<file path="config.mk">
export PLATFORM = asap7
export DESIGN_NAME = fetch_ctrl
export DESIGN_NICKNAME = d
export VERILOG_FILES = /design/src/rtl/fetch_ctrl.sv
export SDC_FILE = /design/constraint.sdc
export NUM_CORES = 1
export LEC_CHECK = 0
export BUFFER_PORTS_ARGS = -buffer_cell BUFx2_ASAP7_75t_R
export CAP_MARGIN = 5
export CORE_MARGIN = 3
export CORE_UTILIZATION = 52
export CORNER = WC
export DETAILED_ROUTE_END_ITERATION = 10
export PLACE_DENSITY_LB_ADDON = 0.25
export SETUP_SLACK_MARGIN = 5.0
export SLEW_MARGIN = 25
export SYNTH_ARGS = -nofsm -noshare
export SYNTH_HDL_FRONTEND = slang
export SYNTH_SLANG_ARGS = --single-unit
</file>
<file path="constraint.sdc">
# times in ps, capacitances in fF
create_clock -name clk_i -period 790 [get_ports clk_i]
set_input_delay 158 -clock clk_i [delete_from_list [all_inputs] [get_ports clk_i]]
set_output_delay 158 -clock clk_i [all_outputs]
set_load 1 [all_outputs]
</file>
<file path="src/rtl/fetch_ctrl.sv">
// fetch_ctrl -- instruction-fetch sequencer.
//
// Owns the PC, issues one imem request per instruction, waits for the
// response and presents instruction + PC to decode with a valid/stall
// handshake. Branch/jump redirects replace the PC and kill any fetch
// still in flight (the old request still answers; its data is dropped).
//
// Ports
//   clk_i          in   1   clock, rising edge
//   rst_i          in   1   asynchronous reset, active-high
//   stall_i        in   1   decode not ready; hold delivered instruction
//   redirect_i     in   1   take redirect_pc_i as next fetch address
//   redirect_pc_i  in   32  redirect target, bits [1:0] forced to 00
//   imem_req_o     out  1   one-cycle fetch request pulse
//   imem_addr_o    out  32  fetch address while imem_req_o=1, else 0
//   imem_rvalid_i  in   1   imem response valid
//   imem_rdata_i   in   32  imem response data
//   inst_valid_o   out  1   inst_o/pc_o valid for decode
//   inst_o         out  32  fetched instruction
//   pc_o           out  32  PC of inst_o
//   pc_four_o      out  32  pc_o + 4
//   inst_cnt_o     out  32  instructions accepted by decode

// add -- PC incrementer (pc_i + 4, wraps mod 2^32).
module add (
  input  logic [31:0] pc_i,
  output logic [31:0] pc_four_o
);
  assign pc_four_o = pc_i + 32'd4;
endmodule

module fetch_ctrl #(
  parameter logic [31:0] RESET_PC = 32'h0000_0000
) (
  input  logic        clk_i,
  input  logic        rst_i,
  input  logic        stall_i,
  input  logic        redirect_i,
  input  logic [31:0] redirect_pc_i,
  output logic        imem_req_o,
  output logic [31:0] imem_addr_o,
  input  logic        imem_rvalid_i,
  input  logic [31:0] imem_rdata_i,
  output logic        inst_valid_o,
  output logic [31:0] inst_o,
  output logic [31:0] pc_o,
  output logic [31:0] pc_four_o,
  output logic [31:0] inst_cnt_o
);

  typedef enum logic [1:0] {
    S_BOOT    = 2'd0,
    S_FETCH   = 2'd1,
    S_WAIT    = 2'd2,
    S_DELIVER = 2'd3
  } state_t;

  localparam logic [31:0] RESET_PC_ALIGNED = {RESET_PC[31:2], 2'b00};

  state_t      state_reg, state_next;
  logic [31:0] pc_reg, pc_next;
  logic [31:0] inst_reg, inst_next;
  logic [31:0] cnt_reg, cnt_next;
  // Set when the outstanding request was overtaken by a redirect; its
  // response must be swallowed rather than delivered.
  logic        kill_reg, kill_next;

  logic [31:0] target;
  logic [31:0] pc_plus4;
  logic [1:0]  unused_target_lsbs;

  assign target             = {redirect_pc_i[31:2], 2'b00};
  assign unused_target_lsbs = redirect_pc_i[1:0];

  add u_add (
    .pc_i      (pc_reg),
    .pc_four_o (pc_plus4)
  );

  always_ff @(posedge clk_i or posedge rst_i) begin
    if (rst_i) begin
      state_reg <= S_BOOT;
      pc_reg    <= RESET_PC_ALIGNED;
      inst_reg  <= 32'd0;
      cnt_reg   <= 32'd0;
      kill_reg  <= 1'b0;
    end else begin
      state_reg <= state_next;
      pc_reg    <= pc_next;
      inst_reg  <= inst_next;
      cnt_reg   <= cnt_next;
      kill_reg  <= kill_next;
    end
  end

  always_comb begin
    state_next = state_reg;
    pc_next    = pc_reg;
    inst_next  = inst_reg;
    cnt_next   = cnt_reg;
    kill_next  = kill_reg;

    case (state_reg)
      S_BOOT: begin
        // Any response still arriving from before reset is ignored here.
        state_next = S_FETCH;
      end

      S_FETCH: begin
        // A response seen now can only belong to an earlier request.
        state_next = S_WAIT;
        if (redirect_i) begin
          pc_next   = target;
          kill_next = 1'b1;
        end
      end

      S_WAIT: begin
        if (imem_rvalid_i) begin
          if (kill_reg || redirect_i) begin
            kill_next  = 1'b0;
            state_next = S_FETCH;
            if (redirect_i) begin
              pc_next = target;
            end
          end else begin
            inst_next  = imem_rdata_i;
            state_next = S_DELIVER;
          end
        end else if (redirect_i) begin
          pc_next   = target;
          kill_next = 1'b1;
        end
      end

      S_DELIVER: begin
        // Redirect wins over stall; a redirected instruction is not counted.
        if (redirect_i) begin
          pc_next    = target;
          state_next = S_FETCH;
        end else if (!stall_i) begin
          cnt_next   = cnt_reg + 32'd1;
          pc_next    = pc_plus4;
          state_next = S_FETCH;
        end
      end

      default: begin
        state_next = S_BOOT;
      end
    endcase
  end

  assign imem_req_o   = (state_reg == S_FETCH);
  assign imem_addr_o  = (state_reg == S_FETCH) ? pc_reg : 32'd0;
  assign inst_valid_o = (state_reg == S_DELIVER);
  assign inst_o       = inst_reg;
  assign pc_o         = pc_reg;
  assign pc_four_o    = pc_plus4;
  assign inst_cnt_o   = cnt_reg;

endmodule
</file>
# Word level (Yosys, flattened, before mapping)
# Cells that the tools add are included.
[word_totals] word_cells=41 regBits=99
[classes] n_mux=16 n_reduce_logical=9 bitwise=3 n_eq_ne=6 addsub=2
[op_table] cell="32-bit two-way mux" count=6
[op_table] cell="32-bit one-hot mux with 3 select lines" count=1
[op_table] cell="32-bit by 1-bit adder with 32-bit output (second input constant)" count=1
[op_table] cell="32-bit by 3-bit adder with 32-bit output (second input constant)" count=1
[op_table] cell="3-bit AND reduction" count=3
[op_table] cell="2-bit two-way mux" count=4
[op_table] cell="2-bit one-hot mux with 4 select lines" count=1
[op_table] cell="3-bit inequality test (second input constant)" count=2
[op_table] cell="2-bit == test (second input constant)" count=2
[op_table] cell="2-bit AND reduction" count=2
[op_table] cell="1-bit two-way mux" count=3
[op_table] cell="1-bit inverter" count=3
[op_table] cell="3-bit nonzero test" count=1
[op_table] cell="2-bit by 1-bit == test with 1-bit output (second input constant)" count=1
[op_table] cell="2-bit logical NOT" count=1
[op_table] cell="2-bit inequality test (second input constant)" count=1
[op_table] cell="1-bit one-hot mux with 2 select lines" count=1
[op_table] cell="2-bit nonzero test" count=1
[op_table] cell="1-bit logical OR" count=1

# Logic depth before layout (Yosys ltp)
# Gate-level depths: netlist of run 1.
[logic_depth] ltp_word=4 depth_mapped=8 mapped_depth_nobuf=5

# Modules after synthesis
# A second synthesis of run 1 with hierarchy kept.
[unflattened] hier_cells=619 hier_area_um2=83.587
[by_module_without_submodules] mod="fetch_ctrl" seq_area_each_um2=37.529 cells_each=541 area_per_inst_um2=74.052 n_inst=1
[by_module_without_submodules] mod="add" seq_area_each_um2=0.000 cells_each=78 area_per_inst_um2=9.535 n_inst=1

# Least setup slack after synthesis of run 1
# Ideal clock, no wire load.
[synth_path] path_kind="register -> output" from="register pc_reg[2] (netlist: pc_o[2])" to="output pc_four_o[24]" path_slack_ps=163.2 t_arrival_ps=468.8 path_stages_with_launch=7 t_required_ps=632.0 n_path_buf=2 path_cell_list="DFFASRHQNx1 -> OR5x1 -> BUFx3 -> OR4x1 -> BUFx6f -> OR4x1 -> XNOR2x2"
[synth_via] elab_chain_len=1
[synth_rtl] item="start: declaration" line="61" text="logic [31:0] pc_reg, pc_next;"
[synth_rtl] item="start signal: assignment" line="89" text="pc_reg <= pc_next;"
[synth_rtl] item="32-bit by 3-bit adder with 32-bit output" line="29" text="assign pc_four_o = pc_i + 32'd4;"
[synth_rtl] item="end: declaration" line="47" text="output logic [31:0] pc_four_o,"
# No other way between the ends.

# Worst setup path in the final report of run 1
[layout_path] from="register pc_reg[4] (netlist: pc_o[4])" to="output pc_four_o[13]"
# The elaborated chain is that of the path after synthesis.

==> results of run 1 <==
[where the power goes]
| part | internal, mW | switching, mW | total (mW) |
|---|---|---|---|
| registers | 0.175 | 0.0491 | 0.225 |
| clock network | 0.0240 | 0.0376 | 0.0616 |
| logic | 0.195 | 0.174 | 0.369 |
| total | 0.394 | 0.260 | 0.655 |
[what timing repair did]
| item | CTS | global route |
|---|---|---|
| endpoints found under the setup margin | 3 | 2 |
| setup buffers | 0 | 4 |
| resized for setup | 1 | 0 |
[worst reg2reg max path, stage by stage, from the launching register on]
cell         delay, ps
DFFASRHQNx1        178
OR4x1              108
OR4x1               95
OR4x1               96
OR3x1               63
XNOR2x2             47
[metrics by stage]
stage          cell area (um^2)  hold slack, ps  worst slack (ps)
2_1_floorplan              88.4            84.0               163
3_3_place_gp                105            86.2               109
3_5_place_dp                105            90.1               105
4_1_cts                     107            84.4              6.63
5_1_grt                     107            80.1              5.17
6_report                    107            88.8              23.7
[final timing paths]
| kind | end | slack, ps | cells after the start |
|---|---|---|---|
| max reg2reg | inst_cnt_o[30] | 180 | 5 |
| min in group asynchronous | inst_cnt_o[18] | 100 | 2 |
| max in group asynchronous | inst_o[24] | 485 | 3 |
| min | inst_o[7] | 89 | 2 |
| min reg2reg | kill_reg | 90 | 1 |
| max | pc_four_o[13] | 24 | 6 |
[cells in the mapped netlist]
cell | instances | area, um^2
OAI21x1 | 20 | 2.33
BUFx6f | 2 | 0.292
NAND2x1 | 36 | 3.15
OA22x2 | 2 | 0.292
TIELOx1 | 1 | 0.0437
NOR2x1 | 7 | 0.612
BUFx2 | 40 | 2.92
DFFASRHQNx1 | 97 | 36.8
XNOR2x1 | 3 | 0.525
OAI22x1 | 13 | 1.90
BUFx3 | 3 | 0.262
XNOR2x2 | 38 | 6.09
OA211x2 | 1 | 0.117
AND2x2 | 24 | 2.10
AO32x1 | 1 | 0.117
OR3x1 | 35 | 3.06
AND3x1 | 35 | 3.06
AOI21x1 | 4 | 0.467
OR5x1 | 9 | 1.05
OA21x2 | 43 | 4.39
AOI22x1 | 20 | 2.92
INVx1 | 102 | 4.46
AO221x1 | 3 | 0.437
XOR2x2 | 1 | 0.160
TIEHIx1 | 1 | 0.0437
AO21x1 | 37 | 3.24
OR2x2 | 16 | 1.40
OR4x1 | 17 | 1.74
[layer usage]
| metal | wire [um] | share of wire |
|---|---|---|
| M6 | 0 | 0 |
| M5 | 262 | 0.10 |
| M2 | 702 | 0.28 |
| M4 | 396 | 0.16 |
| M7 | 0 | 0 |
| M3 | 1140 | 0.45 |
[layout make-up]
cell class | instances | area share
inverter | 102 | 0.0421
clock inverter | 3 | 0.00462
sequential | 97 | 0.343
tap | 92 | 0.0250
clock buffer | 12 | 0.0118
tie | 103 | 0.0420
timing repair buffer | 240 | 0.166
multi-input combinational | 365 | 0.365
[kinds of logic (layout without fill, tap and decap cells)]
family / after synthesis / after routing / synth area share
AOI/OAI and AO/OA: 144 / 144 / 0.193
xor gates and xnor gates: 42 / 42 / 0.0808
buffers and inverters: 147 / 357 / 0.0945
DFF: 97 / 97 / 0.438
other: 2 / 103 / 0.00104
and+or+nand+nor: 179 / 179 / 0.193
==> reports/results.ini, run 1 <==
[drt]
routed_wl_um = 2500
drc = 0
dr.pass1.iters = 4
wire_per_inst_um = 2.46
via_count = 6819
vias_per_cell = 6.72
first_iter_violations = 158
drtAntennaViolNets = 0

[global_route]
use_m2 = 0.143
grt_busiest_layer = M3
m3_usage = 0.161
grt_pass1_wl_um = 3660
grt_pass1_vias = 6371
grt_max_degree = 62
grt_util_m4 = 0.0564
gr-total-overflow = 0
track_usage = 0.0833

[synth]
yosysSeqAreaShare = 0.438
synthCells = 611
synth-seq-cells = 97
yosysWarningCount = 1
ys_types = 28
avgSynthCellArea_um2 = 0.137
netlist_area_um2 = 83.9

[layout]
multiInputGateArea_um2 = 39.2
fillers = 869
nNetsFinal = 987
fin_util = 0.683
stdcell_count = 1014
drive_above_1_share = 0.415
antenna_cells = 0
ff_latch_area_um2 = 36.8
syn_to_final_growth_pct = 27.8
most-common-layout-cells = 235 x BUFx2, 100 x INVx1, 97 x DFFASRHQNx1, 97 x TIEHIx1, 43 x OA21x2
final_common_cell = BUFx2

[timing]
slew_violations = 0
worst_clock_skew_ps = 7.39
relSlewSlack = 0.295
finalHoldViolations = 0
grt_setup_unrepaired = false
clock.fmax_mhz = 1310
fin_crit_sh = 0.970
setup_tns_ps = 0
setup_viol = 0
fin_crit_ps = 766
tightest_slew_ps = 226

[floorplan]
rows = 46
design.core.area_um2 = 157
fp.dieW_um = 18.7
dieArea_um2 = 350
die_h_um = 18.7
start_util = 0.535
ioPinCount = 231

[worst_setup_path]
cp.required_ps = 632
cp-startpoint = pc_o[4]
slowest_stage = DFFASRHQNx1
cpPeakStageDelay_ps = 117
crit_family = simple AND/OR/NAND/NOR gates
crit_fanout = 7
start_kind = register
crit_chain = OR5x1 -> BUFx2 -> OR4x1 -> OR4x1 -> XNOR2x2 -> BUFx2
setup.worst_path.end_class = output port
reg2reg_from = state_reg[1]
crit_buf_inv = 2
worstPathArrival_ps = 608
critPathKind = reg -> out

[clock_tree]
holdBufCountCts = 0
clk_latency_ps = 97
cts_sinks = 97
htreeDepth = 3
cts_tree = built
cts_buffer_depth = 2
numCtsBuffers = 9
cts-root-buf = BUFx4
clk_pin_slew_worst_paths_ps = 43

[power]
power.leakage_nw = 1000
vdd.ir_drop.worst_uv = 1800
p_per_area_nw_per_um2 = 6110
total_power_uw = 655

[hold_path]
holdCritStartpoint = imem_rdata_i[7]
hold_path.class = in -> reg

[run]
drv_cap = 0

[placement]
hpwlAfterDp_um = 2050
place_inst = 993
port_buffers = 222
place.gp.congestion = 0.579

[outcome]
status = finished, final reports clean

Power figures use the tool's default switching activity.
==> run 2: changes to the inputs <==
--- a/config.mk
+++ b/config.mk
@@ -14,6 +14,8 @@
 export PLACE_DENSITY_LB_ADDON = 0.25
 export SETUP_SLACK_MARGIN = 5.0
-export SLEW_MARGIN = 25
+export SLEW_MARGIN = 30
 export SYNTH_ARGS = -nofsm -noshare
 export SYNTH_HDL_FRONTEND = slang
+export SYNTH_HIERARCHICAL = 1
+export SYNTH_MINIMUM_KEEP_SIZE = 0
 export SYNTH_SLANG_ARGS = --single-unit
--- a/constraint.sdc
+++ b/constraint.sdc
@@ -3,3 +3,3 @@
 set_input_delay 158 -clock clk_i [delete_from_list [all_inputs] [get_ports clk_i]]
 set_output_delay 158 -clock clk_i [all_outputs]
-set_load 1 [all_outputs]
+set_load 2 [all_outputs]
==> run 2 against run 1 <==
Against the previous run: flip-flop and latch count increased by 2; synthesized cell count increased by 1.3%; fmax increased by 2.4%; register-to-register slack about the same; final cell count increased by 1.6%; largest cell class unchanged; largest power group unchanged.
==> reports/results.ini, run 2 <==
[outcome]
status = finished, final reports clean

[timing]
setup_viol = 0
grt_setup_unrepaired = false
relSlewSlack = 0.339
fin_crit_ps = 749
finalHoldViolations = 0
slew_violations = 0
fin_crit_sh = 0.948
tightest_slew_ps = 211
clock.fmax_mhz = 1340
setup_tns_ps = 0
worst_clock_skew_ps = 7.88

[drt]
wl_m4_um = 413
drc = 0
vias_per_cell = 6.41
m3_length_um = 977
via_count = 6599
wire_per_inst_um = 2.30
drtAntennaViolNets = 0
m2Wirelength_um = 699
routed_wl_um = 2370
first_iter_violations = 161
dr.pass1.iters = 4

[floorplan]
dieArea_um2 = 349
design.core.area_um2 = 157
rows = 46
ioPinCount = 231
fp.dieW_um = 18.7
die_h_um = 18.7
start_util = 0.533

[layout]
fin_util = 0.687
syn_to_final_growth_pct = 29.0
most-common-layout-cells = 233 x BUFx2, 102 x INVx1, 99 x DFFASRHQNx1, 99 x TIEHIx1, 73 x AND2x2
drive_above_1_share = 0.452
final_cell_area_um2 = 108
final_common_cell = BUFx2
antenna_cells = 0
stdcell_count = 1030
nNetsFinal = 1002

[run]
drv_cap = 0

[placement]
place.gp.congestion = 0.575
place_inst = 1014
placed_area_um2 = 106
port_buffers = 228
hpwlAfterDp_um = 1910

[clock_tree]
cts_tree = built
cts_resized = 0
cts_sinks = 99
numCtsBuffers = 9
cts-root-buf = BUFx4
clk_pin_slew_worst_paths_ps = 43
clk_latency_ps = 97
postCtsSetupBuffers = 0
htreeDepth = 3
holdBufCountCts = 0
cts_buffer_depth = 2

[global_route]
grt_pass1_wl_um = 3500
track_usage = 0.0809
gr-total-overflow = 0
grt_max_degree = 65
grt_pass1_vias = 5978

[worst_setup_path]
crit_fanout = 11
worstPathArrival_ps = 591
start_kind = register
cp.required_ps = 632
setup.worst_path.end_class = output port
reg2reg_depth = 6
critPathKind = reg -> out

[power]
power.leakage_nw = 1060
total_power_uw = 662
vdd.ir_drop.worst_uv = 1750
p_per_area_nw_per_um2 = 6140

[synth]
avgSynthCellArea_um2 = 0.135
synth_top_area_frac = 0.449
synth-async-reset-ratio = 1.00
ys_types = 28
synth_largest_area_cell = DFFASRHQNx1
synth_most_common_cell = INVx1
synth-seq-cells = 99
synthCells = 619
netlist_area_um2 = 83.6
yosysSeqAreaShare = 0.449
ys_top_cells_by_count = 105 x INVx1, 99 x DFFASRHQNx1, 73 x AND2x2, 65 x AO21x1, 44 x AND3x1
yosys-top-cells-area = DFFASRHQNx1 45%, AND2x2 7.6%, AO21x1 6.8%
yosysWarningCount = 33
ys.flop_type = DFFASRHQNx1

[hold_path]
hold_path.class = in -> async

## run 2: cell types whose count changed in the layout (fill, tap and decap cells not counted), sizes merged, moves of 12 or more
| cell | before | now |
|---|---|---|
| AND2 | 24 | 73 |
| OR3 | 35 | 16 |
| OAI22 | 13 | 1 |
| XOR2 | 1 | 21 |
| AO21 | 37 | 65 |
| AOI22 | 20 | 0 |
| AND4 | 0 | 18 |
## run 2: path summary, 6_finish.rpt
path	startpoint	endpoint	slack, ps
min in group clk_i	imem_rdata_i[7]	inst_o[7]	88
hold / removal	rst_i	inst_cnt_o[19]	72
setup / recovery	pc_o[2]	pc_four_o[31]	41
setup reg to reg	state_reg[0]	inst_cnt_o[31]	180
hold reg to reg	inst_cnt_o[31]	inst_cnt_o[31]	102
max in group asynchronous	rst_i	pc_o[23]	554
## run 2: layout make-up
type	instances	area, um^2
fill	924	49.1
clock buffer	13	1.41
sequential	99	37.5
tap	92	2.68
timing repair buffer	237	18.0
multi-input combinational	382	38.9
inverter	105	4.67
tie	99	4.33
clock inverter	3	0.262
## run 2: report_power, final
group	switching (mW)	internal (mW)
Sequential	0.0261	0.176
Combinational	0.209	0.187
Clock	0.0375	0.0262
## run 2: worst max-delay path, stage by stage, from the launching register on
cell	delay [ps]
DFFASRHQNx1	94
INVx1	55
AND4x2	102
AND4x2	84
AND5x1	73
XOR2x2	47
BUFx2	35
## run 2: per-stage QoR
stage / hold WS, ps / worst slack (ps)
floorplan: 100 / 168
global placement: 99.8 / 134
detailed placement: 103 / 130
CTS: 68.2 / 39.4
global route: 64.1 / 16.3
finish: 71.8 / 41.3
## run 2: cells by family after synthesis
group / count (synthesis) / share of synthesized area
and+or+nand+nor: 219 / 0.239
buffers and inverters: 137 / 0.0848
AOI/OAI and AO/OA: 112 / 0.128
DFF: 99 / 0.449
xor gates and xnor gates: 51 / 0.0989
other: 1 / 0.000523
## run 2: routing by layer
| metal | up-vias | track usage | part of all wire |
|---|---|---|---|
| M5 | 0 | 0.0558 | 0.12 |
| M7 | - | 0 | 0 |
| M2 | 3475 | 0.147 | 0.30 |
| M3 | 482 | 0.140 | 0.41 |
| M1 | 2497 | - | - |
| M4 | 145 | 0.0628 | 0.17 |
| M6 | 0 | 0 | 0 |
